--- src/rtl/ctrl_pkg.sv ---
// Shared encodings for the multicycle RISC-V control FSM, the datapath mux
// selects and the ALU decoder.
`timescale 1ns/1ps
package ctrl_pkg;

  typedef enum logic [3:0] {
    S_FETCH    = 4'd0,
    S_DECODE   = 4'd1,
    S_MEMADR   = 4'd2,
    S_MEMREAD  = 4'd3,
    S_MEMWB    = 4'd4,
    S_MEMWRITE = 4'd5,
    S_EXECUTER = 4'd6,
    S_EXECUTEI = 4'd7,
    S_ALUWB    = 4'd8,
    S_BEQ      = 4'd9,
    S_JAL      = 4'd10
  } state_t;

  localparam logic [6:0] OP_LW  = 7'b0000011;
  localparam logic [6:0] OP_SW  = 7'b0100011;
  localparam logic [6:0] OP_R   = 7'b0110011;
  localparam logic [6:0] OP_I   = 7'b0010011;
  localparam logic [6:0] OP_BEQ = 7'b1100011;
  localparam logic [6:0] OP_JAL = 7'b1101111;

  localparam logic [1:0] SRCA_PC    = 2'b00;
  localparam logic [1:0] SRCA_OLDPC = 2'b01;
  localparam logic [1:0] SRCA_A     = 2'b10;

  localparam logic [1:0] SRCB_B     = 2'b00;
  localparam logic [1:0] SRCB_IMM   = 2'b01;
  localparam logic [1:0] SRCB_FOUR  = 2'b10;

  localparam logic [1:0] RES_ALUOUT    = 2'b00;
  localparam logic [1:0] RES_DATA      = 2'b01;
  localparam logic [1:0] RES_ALURESULT = 2'b10;

  localparam logic [1:0] ALUOP_ADD   = 2'b00;
  localparam logic [1:0] ALUOP_SUB   = 2'b01;
  localparam logic [1:0] ALUOP_FUNCT = 2'b10;

  function automatic logic is_supported(input logic [6:0] op);
    return op inside {OP_LW, OP_SW, OP_R, OP_I, OP_BEQ, OP_JAL};
  endfunction

endpackage

--- src/rtl/multicycle_ctrl_fsm.sv ---
// Main control FSM of the multicycle RISC-V core (Moore, state-decoded outputs).
// Define MEM_WAIT_EN to stall FETCH/MEMREAD/MEMWRITE on mem_ready.
`timescale 1ns/1ps
module multicycle_ctrl_fsm
  import ctrl_pkg::*;
(
  input  logic       clk,
  input  logic       rst,
  input  logic [6:0] op,
  input  logic       mem_ready,
  output logic       IRWrite,
  output logic       PCUpdate,
  output logic       Branch,
  output logic       RegWrite,
  output logic       MemWrite,
  output logic       AdrSrc,
  output logic [1:0] ALUSrcA,
  output logic [1:0] ALUSrcB,
  output logic [1:0] ResultSrc,
  output logic [1:0] ALUOp,
  output logic       illegal_op,
  output logic [3:0] state_o
);

  state_t state;
  logic   ready;

`ifdef MEM_WAIT_EN
  assign ready = mem_ready;
`else
  logic unused_mem_ready;
  assign unused_mem_ready = mem_ready;
  assign ready = 1'b1;
`endif

  // NOTE: asynchronous reset belongs in the sensitivity list; state uses <= only.
  always_ff @(posedge clk or posedge rst) begin
    if (rst) begin
      state <= S_FETCH;
    end else begin
      case (state)
        S_FETCH:    if (ready) state <= S_DECODE;
        S_DECODE: begin
          case (op)
            OP_LW, OP_SW: state <= S_MEMADR;
            OP_R:         state <= S_EXECUTER;
            OP_I:         state <= S_EXECUTEI;
            OP_BEQ:       state <= S_BEQ;
            OP_JAL:       state <= S_JAL;
            default:      state <= S_FETCH;
          endcase
        end
        S_MEMADR: begin
          if (op == OP_LW)      state <= S_MEMREAD;
          else if (op == OP_SW) state <= S_MEMWRITE;
          else                  state <= S_FETCH;
        end
        S_MEMREAD:  if (ready) state <= S_MEMWB;
        S_MEMWB:    state <= S_FETCH;
        S_MEMWRITE: if (ready) state <= S_FETCH;
        S_EXECUTER: state <= S_ALUWB;
        S_EXECUTEI: state <= S_ALUWB;
        S_JAL:      state <= S_ALUWB;
        S_ALUWB:    state <= S_FETCH;
        S_BEQ:      state <= S_FETCH;
        default:    state <= S_FETCH;
      endcase
    end
  end

  // NOTE: every output gets a default first so no latch is inferred.
  always_comb begin
    IRWrite    = 1'b0;
    PCUpdate   = 1'b0;
    Branch     = 1'b0;
    RegWrite   = 1'b0;
    MemWrite   = 1'b0;
    AdrSrc     = 1'b0;
    ALUSrcA    = SRCA_PC;
    ALUSrcB    = SRCB_B;
    ResultSrc  = RES_ALUOUT;
    ALUOp      = ALUOP_ADD;
    illegal_op = 1'b0;
    case (state)
      S_FETCH: begin
        IRWrite   = ready;
        PCUpdate  = ready;
        ALUSrcB   = SRCB_FOUR;
        ResultSrc = RES_ALURESULT;
      end
      S_DECODE: begin
        ALUSrcA    = SRCA_OLDPC;
        ALUSrcB    = SRCB_IMM;
        illegal_op = !is_supported(op);
      end
      S_MEMADR: begin
        ALUSrcA = SRCA_A;
        ALUSrcB = SRCB_IMM;
      end
      S_MEMREAD:  AdrSrc = 1'b1;
      S_MEMWB: begin
        ResultSrc = RES_DATA;
        RegWrite  = 1'b1;
      end
      S_MEMWRITE: begin
        AdrSrc   = 1'b1;
        MemWrite = ready;
      end
      S_EXECUTER: begin
        ALUSrcA = SRCA_A;
        ALUOp   = ALUOP_FUNCT;
      end
      S_EXECUTEI: begin
        ALUSrcA = SRCA_A;
        ALUSrcB = SRCB_IMM;
        ALUOp   = ALUOP_FUNCT;
      end
      S_JAL: begin
        ALUSrcA  = SRCA_OLDPC;
        ALUSrcB  = SRCB_FOUR;
        PCUpdate = 1'b1;
      end
      S_ALUWB:    RegWrite = 1'b1;
      S_BEQ: begin
        ALUSrcA = SRCA_A;
        ALUOp   = ALUOP_SUB;
        Branch  = 1'b1;
      end
      default: ;
    endcase
    // Reset kills every enable at once, even mid-instruction.
    if (rst) begin
      IRWrite    = 1'b0;
      PCUpdate   = 1'b0;
      Branch     = 1'b0;
      RegWrite   = 1'b0;
      MemWrite   = 1'b0;
      illegal_op = 1'b0;
    end
  end

  assign state_o = state;

endmodule

--- config.mk ---
export PLATFORM = ihp-sg13g2
export DESIGN_NAME = multicycle_ctrl_fsm
export DESIGN_NICKNAME = d
export VERILOG_FILES = /design/src/rtl/ctrl_pkg.sv /design/src/rtl/multicycle_ctrl_fsm.sv
export SDC_FILE = /design/constraint.sdc
export NUM_CORES = 1
export LEC_CHECK = 0
export ABC_CLOCK_PERIOD_IN_PS = 900
export BUFFER_PORTS_ARGS = -buffer_cell sg13g2_buf_2
export CORE_AREA = 18 18 81 84
export CTS_BUF_LIST = sg13g2_buf_8
export CTS_CLUSTER_SIZE = 8
export DETAILED_ROUTE_END_ITERATION = 16
export DIE_AREA = 0 0 99 102
export MAX_ROUTING_LAYER = Metal4
export PLACE_DENSITY_LB_ADDON = 0.25
export SYNTH_ARGS = -nofsm -noshare
export SYNTH_HDL_FRONTEND = slang
export SYNTH_SLANG_ARGS = --single-unit
--- constraint.sdc ---
create_clock -name clk -period 0.9 [get_ports clk]
set_input_delay 0.045 -clock clk [delete_from_list [all_inputs] [get_ports clk]]
set_output_delay 0.045 -clock clk [all_outputs]
set_load 0.02 [all_outputs]
Yosys cells after proc, flatten, opt, wreduce, memory -nomap -nowiden
Cells that the tools add are included.

word-level totals
  bits in registers = 4
  input bits = 10
  output and inout bits = 19
  logic and storage cells = 50

cells by class
  equality and inequality tests = 16
  mux-type cells = 21
  reductions and logical operators = 12

operator list
  cell                count
  $pmux 4 s5          2
  $eq 4x3->1 const B  4
  $pmux 2 s2          4
  $eq 7x6->1 const B  2
  $eq 7x7->1 const B  2
  $mux 1              13
  $eq 4x4->1 const B  3
  $reduce_or 2->1     6
  $eq 4x2->1 const B  2
  $eq 7x2->1 const B  1
  $eq 7x5->1 const B  1
  $mux 3              2
  $reduce_bool 6->1   1
  $reduce_or 3->1     2
  $eq 4x1->1 const B  1
  $logic_not 4->1     1
  $reduce_or 4->1     1
  $logic_not 1->1     1

Logic depth before layout (Yosys ltp)
Gate-level depths: netlist of run 1.

  word-level depth = 5
  gate-level depth with buffers = 6
  depth with buffers taken out = 4

Worst setup path after synthesis of run 1
OpenSTA, ideal clock, no wires.

  path kind = reg2reg
  from = register state[2] (netlist: state_o[2])
  to = register state[0] (netlist: state_o[0])
  setup time = 0.118 ns
  arrival time = 0.782 ns
  required time = 0.782 ns
  path slack = 0.000 ns
  cell stages (with the launch flop) = 6
  buffers on the path = 2
  clock period less this slack = 0.900 ns
  path through = dfrbpq_1 > buf_8 > or2_1 > buf_4 > nor3_2 > nand2b_2

on the way
  word-level cells in the longest chain between the ends = 3
  elaborated cells on any way between the ends = 9
  those cells by class = 6 x eq/ne; 1 x mux; 2 x reduce/logical

RTL lines
  item                                             RTL line                   RTL
  from (decl)                                      multicycle_ctrl_fsm.sv:25  state_t state;
  from (signal assigned)                           multicycle_ctrl_fsm.sv:39  state <= S_FETCH;
  from (signal assigned)                           multicycle_ctrl_fsm.sv:42  S_FETCH: if (ready) state <= S_DECODE;
  from (signal assigned)                           multicycle_ctrl_fsm.sv:45  OP_LW, OP_SW: state <= S_MEMADR;
  $eq 4x3->1 / $eq 4x4->1 (equally long branches)  multicycle_ctrl_fsm.sv:41  case (state)
  $reduce_or 3->1 (no line)                        -
  $pmux 4 s5 *                                     multicycle_ctrl_fsm.sv:41

Every way passes the cells marked *; elsewhere a longest branch is shown, timed or not.

Worst setup path after layout of run 1
  from = register state[2] (netlist: state_o[2])
  to = output port Branch

on the way
  word-level cells in the longest chain between the ends = 3

RTL lines
  item        RTL line                    RTL
  $eq 4x4->1  multicycle_ctrl_fsm.sv:84   case (state)
  $mux 1      multicycle_ctrl_fsm.sv:84
  $mux 1      multicycle_ctrl_fsm.sv:132  if (rst) begin
  to (decl)   multicycle_ctrl_fsm.sv:13   output logic Branch,

No other way between the ends.

==> results.json, run 1 <==
{
  "status": "completed",
  "place_area_um2": 1110,
  "fin_area_um2": 1250,
  "cts_sinks": 4,
  "grt_max_degree": 9,
  "cap_violations": 0,
  "fin_crit_sh": 0.951,
  "ant_nets": 0,
  "syn_area_um2": 876,
  "core_area_um2": 4010,
  "critPathCaptureType": "output port",
  "crit_chain": "buf_2 -> nor2_2 -> nand3_1 -> nor2_1 -> buf_2",
  "power.density_nw_per_um2": 893,
  "grt_usage": 0.0458,
  "hpwl_um": 1910,
  "p_leak_nw": 176,
  "synth.avg_cell_area_um2": 12.3,
  "ys_seq_area_frac": 0.224,
  "wirelength_um": 2290,
  "register_area_um2": 203,
  "syn_inst": 71,
  "antenna_found_initial": 0,
  "root_buffer": "buf_8",
  "antenna-diode-count": 0,
  "clock_latency_ns": 0.12,
  "synth_nets": 81,
  "critPathTopFamily": "simple AND/OR/NAND/NOR gates",
  "ir_drop_mv": 3.11,
  "ys.flop_type": "dfrbpq_1",
  "drt_first_pass_iters": 3,
  "gr-total-overflow": 0,
  "worst_slew_pin_slew_ns": 0.167,
  "cp_num_buf_inv": 2,
  "rsz0062_at_grt": "false",
  "min_period_ns": 0.856,
  "drt_iter0_markers": 33,
  "setup_viol": 0,
  "fillCellCount": 295,
  "cpMostUsedCell": "buf_2",
  "critical_path_class": "register to output port",
  "crit_path_top_delay_cell": "dfrbpq_2",
  "largest_register_ff_count": 4,
  "finalMaxSlewViolations": 0,
  "numCtsBuffers": 3,
  "max-slew-margin-rel": 0.933,
  "multi_input_area_um2": 613,
  "cts.hold.buffers_added": 0,
  "final_util": 0.313,
  "cpPeakStageDelay_ns": 0.20,
  "syn_to_final_growth_pct": 43.1,
  "nets": 117,
  "gp_congestion": 0.621,
  "skew_ns": 0.00102,
  "die_x_um": 99,
  "setup_tns_ns": 0,
  "wl_per_cell_um": 21.6,
  "hold_path_class": "input pin to register",
  "portBuffers": 27,
  "taps": 0,
  "hold_viol_final": 0,
  "hold_slack_ns": 0.107,
  "grt_pass1_wl_um": 3690,
  "drive_gt1_frac": 0.462,
  "cp_max_fo": 7,
  "ios": 29,
  "cts_max_level": 1,
  "synth_warnings": 1,
  "num_vias": 579,
  "drt-vias-per-instance": 5.46,
  "synth_seq_cells": 4,
  "die_y_um": 102,
  "drc_errors": 0,
  "cts_max_path_buffers": 2,
  "initial_core_util": 0.219,
  "synth.distinct_cells": 29,
  "grt_pass1_vias": 625,
  "rows": 17,
  "arrival_ns": 0.81,
  "die_area_um2": 10100,
  "path_clk_slew_ns": 0.02,
  "cts_tree": "built",
  "start_kind": "register",
  "drv_fanout": 0,
  "crit_required_ns": 0.85,
  "clock.fmax_mhz": 1170
}
==> per-stage QoR <==
| step | power (mW) | instances | setup slack [ns] |
|---|---|---|---|
| floorplan | 0.613 | 71 | 0.0112 |
| global placement | 0.784 | 101 | 0.0885 |
| detailed placement | 0.785 | 101 | 0.0728 |
| CTS | 1.11 | 105 | 0.00471 |
| global route | 1.19 | 106 | 0.00136 |
| finish | 1.12 | 106 | 0.0441 |
==> report_power, final <==
| group | total (mW) | internal [mW] | switching, mW |
|---|---|---|---|
| Combinational | 0.495 | 0.201 | 0.294 |
| Sequential | 0.312 | 0.283 | 0.0297 |
| Clock | 0.312 | 0.247 | 0.0648 |
| Total | 1.12 | 0.731 | 0.389 |
==> routing by layer <==
metal   global-route usage  vias to the layer above  routed length [µm]
Metal1                   -                      317                   -
Metal2              0.0795                      262                1130
Metal3              0.0554                        0                1160
Metal4                   0                        0                   0
Metal5                   -                        -                   0
==> cells in the final DEF, fill, tap and decap left out, types with 4 or more instances in the layout <==
cell type   n
dfrbpq_2    4
nor3_1      4
buf_1       5
o21ai_1     7
nand2b_1    4
nand2_1     5
buf_2      30
nor2_1      6
buf_8       4
inv_1       5
==> what timing repair did <==
action | CTS | global route
setup buffers | 0 | 1
endpoints found under the hold margin | 0 | 0
endpoints found under the setup margin | 4 | 11
resized for setup | 4 | 9
pin swaps | 1 | 4
==> synth_stat cells (2+ instances only) <==
cell type / n / area, µm²
nand3_1: 2 / 18.1
buf_4: 2 / 29.0
nor4_1: 3 / 32.7
nor3_2: 3 / 49.0
nand2b_1: 4 / 36.3
or2_1: 3 / 27.2
or3_1: 2 / 25.4
nor3_1: 4 / 36.3
dfrbpq_1: 4 / 196
nand2_1: 5 / 36.3
a21oi_1: 3 / 27.2
o21ai_1: 7 / 63.5
a22oi_1: 2 / 21.7
nor2_1: 8 / 58.1
inv_1: 4 / 21.8
xnor2_1: 2 / 29.0
==> logic make-up (layout without fill, tap and decap cells) <==
group / Yosys count / count (layout) / synth area share
buf+inv: 10 / 45 / 0.112
flops: 4 / 4 / 0.224
compound gates: 13 / 13 / 0.143
xor+xnor: 3 / 3 / 0.0497
simple gates: 41 / 41 / 0.472
==> layout make-up <==
type,instances,share of cell area
sequential,4,0.162
inverter,5,0.0232
clock buffer,3,0.0564
clock inverter,1,0.00434
timing repair buffer,36,0.265
multi-input combinational,57,0.489
==> path summary, 6_finish.rpt <==
path	from	endpoint	slack (ns)	depth (start not counted)
worst max-delay path	state_o[2]$_DFF_PP0_	Branch	0.04	5
worst min-delay path	op[5]	state_o[1]$_DFF_PP0_	0.11	2
worst max register to register	state_o[3]$_DFF_PP0_	state_o[0]$_DFF_PP0_	0.08	4
worst min register to register	state_o[1]$_DFF_PP0_	state_o[3]$_DFF_PP0_	0.37	2
max in group asynchronous	rst	state_o[0]$_DFF_PP0_	0.59	2
min in group asynchronous	rst	state_o[1]$_DFF_PP0_	0.29	2
No activity file was read; power rests on OpenSTA's default activity.
==> run 2: changes to the inputs <==
--- a/config.mk
+++ b/config.mk
@@ -7,6 +7,8 @@
 export LEC_CHECK = 0
 export ABC_CLOCK_PERIOD_IN_PS = 900
 export BUFFER_PORTS_ARGS = -buffer_cell sg13g2_buf_2
+export CELL_PAD_IN_SITES_DETAIL_PLACEMENT = 0
+export CELL_PAD_IN_SITES_GLOBAL_PLACEMENT = 1
 export CORE_AREA = 18 18 81 84
 export CTS_BUF_LIST = sg13g2_buf_8
 export CTS_CLUSTER_SIZE = 8
==> results.json, run 2 (same netlist as run 1, synthesis figures left out) <==
{
  "status": "completed",
  "hpwl_um": 1920,
  "dp_cells": 101,
  "combPwrFrac": 0.455,
  "final_cell_mix": "27 x buf_2, 11 x buf_1, 7 x o21ai_1, 7 x nor2_1, 6 x buf_8",
  "place_area_um2": 1110,
  "rows": 17,
  "drv_fanout": 0,
  "numCtsBuffers": 3,
  "pwr-share-clk": 0.272,
  "arrival_ns": 0.83,
  "wl_per_cell_um": 22.2,
  "p_leak_nw": 173,
  "power_mw": 1.18,
  "die_x_um": 99,
  "cp-endpoint": "ALUSrcA[0]",
  "reg2reg_to": "state_o[1]$_DFF_PP0_",
  "hold_path.startpoint": "op[5]",
  "hold_viol_final": 0,
  "critical_path_class": "register to output port",
  "cts_sinks": 4,
  "nets": 122,
  "initial_core_util": 0.219,
  "grt_pass1_wl_um": 3840,
  "die_y_um": 102,
  "cts_tree": "built",
  "antenna_found_initial": 0,
  "ir_drop_mv": 2.25,
  "cp_max_fo": 8,
  "root_buffer": "buf_8",
  "hold_path_class": "input pin to register",
  "layoutNonFillerInstCount": 111,
  "dr_wl_metal3_um": 1070,
  "gp_congestion": 0.598,
  "hold_slack_ns": 0.0909,
  "num_vias": 587,
  "regToRegStartpoint": "state_o[0]$_DFF_PP0_",
  "grt_pass1_vias": 633,
  "reg2reg_slack_ns": 0.08,
  "antenna-diode-count": 0,
  "ios": 29,
  "startpoint": "state_o[3]$_DFF_PP0_",
  "cts.hold.buffers_added": 0,
  "fin_area_um2": 1320,
  "largest_register_ff_count": 4,
  "wirelength_um": 2470,
  "switching_share": 0.357,
  "cap_violations": 0,
  "wl_metal2_um": 1400,
  "reg2reg_depth": 5,
  "skew_ns": 0.00204,
  "routed-wl-metal4_um": 0,
  "internal_power_mw": 0.757,
  "syn_to_final_growth_pct": 50.9,
  "path_clk_slew_ns": 0.02,
  "portBuffers": 27,
  "cts_max_path_buffers": 2,
  "taps": 0,
  "drt_iter0_markers": 33,
  "power.density_nw_per_um2": 891,
  "final_common_cell": "buf_2",
  "critPathCaptureType": "output port",
  "rsz0062_at_grt": "true",
  "finalMaxSlewViolations": 0,
  "cts_max_level": 1,
  "power.net_switching_mw": 0.421,
  "drc_errors": 0,
  "die_area_um2": 10100,
  "setup_viol": 0,
  "grt_max_degree": 9,
  "drive_gt1_frac": 0.423,
  "clock.fmax_mhz": 1140,
  "min_period_ns": 0.879,
  "grt_usage": 0.0465,
  "max-slew-margin-rel": 0.939,
  "worst_slew_pin_slew_ns": 0.154,
  "preCtsSetupSlack_ns": 0.0626,
  "gr-total-overflow": 0,
  "drt_first_pass_iters": 2,
  "seqPwrFrac": 0.273,
  "start_kind": "register",
  "fin_crit_sh": 0.977,
  "clock_latency_ns": 0.12,
  "ant_nets": 0,
  "timing.final.ws_setup_ns": 0.0211,
  "setup_tns_ns": 0,
  "final_util": 0.330,
  "core_area_um2": 4010,
  "crit_required_ns": 0.85,
  "drt-vias-per-instance": 5.29
}
[run 2: power groups by stage]
stage / sequential [mW] / combinational [mW] / clock [mW]
finish: 0.322 / 0.536 / 0.321
global route: 0.324 / 0.586 / 0.338
global placement: 0.314 / 0.478 / 0
CTS: 0.318 / 0.488 / 0.325
floorplan: 0.304 / 0.309 / 0
detailed placement: 0.314 / 0.484 / 0
[run 2: layout make-up]
cell class | count | area, µm²
Clock buffer | 3 | 70.8
Clock inverter | 1 | 5.44
Fill cell | 285 | 2690
Inverter | 5 | 32.7
Multi-Input combinational cell | 57 | 617
Sequential cell | 4 | 201
Timing Repair Buffer | 41 | 396
[run 2: timing repair]
item | CTS | global route
setup buffers | 0 | 6
resized for setup | 6 | 10
pin swaps | 1 | 5
setup endpoints to repair | 12 | 11
[run 2: layer usage]
| metal | up-vias | share of wire | global-route usage |
|---|---|---|---|
| Metal5 | - | 0 | - |
| Metal4 | 0 | 0 | 0 |
| Metal3 | 0 | 0.43 | 0.0528 |
| Metal2 | 262 | 0.57 | 0.0851 |
| Metal1 | 325 | - | - |
[run 2: how the worst min path moves through the flow]
stage                           end  slack [ns]  depth (start not counted)
3_3_place_gp   state_o[1]$_DFF_PP0_        0.23                          2
6_report       state_o[1]$_DFF_PP0_        0.09                          2
2_1_floorplan  state_o[1]$_DFF_PP0_        0.13                          1
4_1_cts        state_o[1]$_DFF_PP0_        0.09                          2
3_5_place_dp   state_o[1]$_DFF_PP0_        0.22                          2
5_1_grt        state_o[1]$_DFF_PP0_        0.11                          2
[run 2: critical path: stages, from the launching register on]
cell and delay (ns):
dfrbpq_1 0.22, buf_8 0.11, buf_1 0.09, nand3_1 0.09
a21oi_1 0.09, buf_2 0.11
==> run 3: changes to the inputs <==
--- a/config.mk
+++ b/config.mk
@@ -9,11 +9,11 @@
 export BUFFER_PORTS_ARGS = -buffer_cell sg13g2_buf_2
 export CELL_PAD_IN_SITES_DETAIL_PLACEMENT = 0
 export CELL_PAD_IN_SITES_GLOBAL_PLACEMENT = 1
-export CORE_AREA = 18 18 81 84
+export CORE_AREA = 22 22 85 88
 export CTS_BUF_LIST = sg13g2_buf_8
 export CTS_CLUSTER_SIZE = 8
 export DETAILED_ROUTE_END_ITERATION = 16
-export DIE_AREA = 0 0 99 102
+export DIE_AREA = 0 0 107 110
 export MAX_ROUTING_LAYER = Metal4
 export PLACE_DENSITY_LB_ADDON = 0.25
 export SYNTH_ARGS = -nofsm -noshare
==> results.json, run 3 (same netlist as run 1, synthesis figures left out) <==
{
  "status": "completed",
  "start_kind": "register",
  "rows": 17,
  "rsz0062_at_grt": "true",
  "antenna_found_initial": 0,
  "num_vias": 574,
  "critPathCaptureType": "output port",
  "skew_ns": 0.00152,
  "max-slew-margin-rel": 0.939,
  "crit_required_ns": 0.85,
  "cp_max_fo": 8,
  "initial_core_util": 0.217,
  "grt_pass1_vias": 588,
  "drv_fanout": 0,
  "largest_register_ff_count": 4,
  "numCtsBuffers": 3,
  "path_clk_slew_ns": 0.02,
  "drive_gt1_frac": 0.431,
  "clock_latency_ns": 0.12,
  "final_common_cell": "buf_2",
  "die_x_um": 107,
  "crit_path_top_delay_cell": "dfrbpq_2",
  "fillCellCount": 293,
  "clock.fmax_mhz": 1160,
  "die_y_um": 110,
  "worst_slew_pin_slew_ns": 0.154,
  "final_cell_mix": "29 x buf_2, 8 x buf_1, 7 x o21ai_1, 7 x nor2_1",
  "crit_chain": "or2_1 -> buf_1 -> nor3_1 -> buf_2",
  "drc_errors": 0,
  "wirelength_um": 2530,
  "setup_viol": 0,
  "grt_pass1_wl_um": 3720,
  "fin_crit_sh": 0.956,
  "taps": 0,
  "cts_max_path_buffers": 2,
  "drt_first_pass_iters": 3,
  "ir_drop_mv": 2.06,
  "hold_path_class": "input pin to register",
  "root_buffer": "buf_8",
  "nets": 120,
  "hpwl_um": 2110,
  "place_area_um2": 1120,
  "syn_to_final_growth_pct": 46.2,
  "grt_max_degree": 9,
  "grt_usage": 0.0407,
  "wl_per_cell_um": 23.2,
  "min_period_ns": 0.860,
  "ios": 29,
  "cts_max_level": 1,
  "power.density_nw_per_um2": 901,
  "p_leak_nw": 177,
  "critical_path_class": "register to output port",
  "cpPeakStageDelay_ns": 0.22,
  "fin_area_um2": 1280,
  "multi_input_area_um2": 602,
  "cts.hold.buffers_added": 0,
  "arrival_ns": 0.82,
  "gp_congestion": 0.626,
  "cts_tree": "built",
  "portBuffers": 27,
  "die_area_um2": 11800,
  "cap_violations": 0,
  "power_mw": 1.15,
  "gr-total-overflow": 0,
  "drt-vias-per-instance": 5.27,
  "ant_nets": 0,
  "antenna-diode-count": 0,
  "register_area_um2": 201,
  "drt_iter0_markers": 32,
  "finalMaxSlewViolations": 0,
  "setup_tns_ns": 0,
  "core_area_um2": 4040,
  "hold_viol_final": 0,
  "cts_sinks": 4
}
-- run 3: timing repair --
action | in CTS | in global routing
gates cloned | 0 | 0
endpoints found under the setup margin | 8 | 8
hold endpoints to repair | 0 | 0
gates resized for setup | 3 | 9
setup buffers | 0 | 3
pin swaps | 1 | 3
-- run 3: worst paths after layout --
path / start / slack (ns) / endpoint / cells past startpoint
worst max-delay path: state_o[0]$_DFF_PP0_ / 0.04 / PCUpdate / 4
worst min-delay path: op[5] / 0.1 / state_o[1]$_DFF_PP0_ / 2
worst max register to register: state_o[0]$_DFF_PP0_ / 0.08 / state_o[1]$_DFF_PP0_ / 5
worst min register to register: state_o[1]$_DFF_PP0_ / 0.37 / state_o[3]$_DFF_PP0_ / 2
max in group asynchronous: rst / 0.60 / state_o[0]$_DFF_PP0_ / 2
min in group asynchronous: rst / 0.28 / state_o[1]$_DFF_PP0_ / 2
-- run 3: cell type report --
type                    instances  area share
multi-input cells              57       0.470
repair buffers                 39       0.288
flip-flops and latches          4       0.157
clock buffers                   3      0.0552
inverters                       5      0.0255
clock inverters                 1     0.00425
-- run 3: routing by layer --
metal / vias to the layer above / track usage / wire length [µm]
Metal5: - / - / 0
Metal4: 0 / 0 / 0
Metal3: 0 / 0.0522 / 1160
Metal2: 250 / 0.0666 / 1370
Metal1: 324 / - / -
-- run 3: where the power goes --
part | internal, mW | switching [mW]
Sequential | 0.282 | 0.0364
Clock | 0.247 | 0.0662
Combinational | 0.219 | 0.304
Total | 0.748 | 0.407
-- run 3: critical path, delay by kind of cell (launching register included) --
kind,cells,cell delay (ns)
buf+inv,2,0.23
flops,1,0.22
simple gates,2,0.25
-- run 3: per-stage QoR --
stage                     hold WS (ns)  setup slack [ns]   util  std cells
after floorplan                  0.126            0.0112      -         71
after global placement           0.228            0.0796  0.278        102
after detailed placement         0.223            0.0465  0.278        102
after CTS                       0.0973            0.0106  0.299        106
after global routing             0.112           -0.0235  0.317        109
final                           0.0974            0.0397  0.317        109
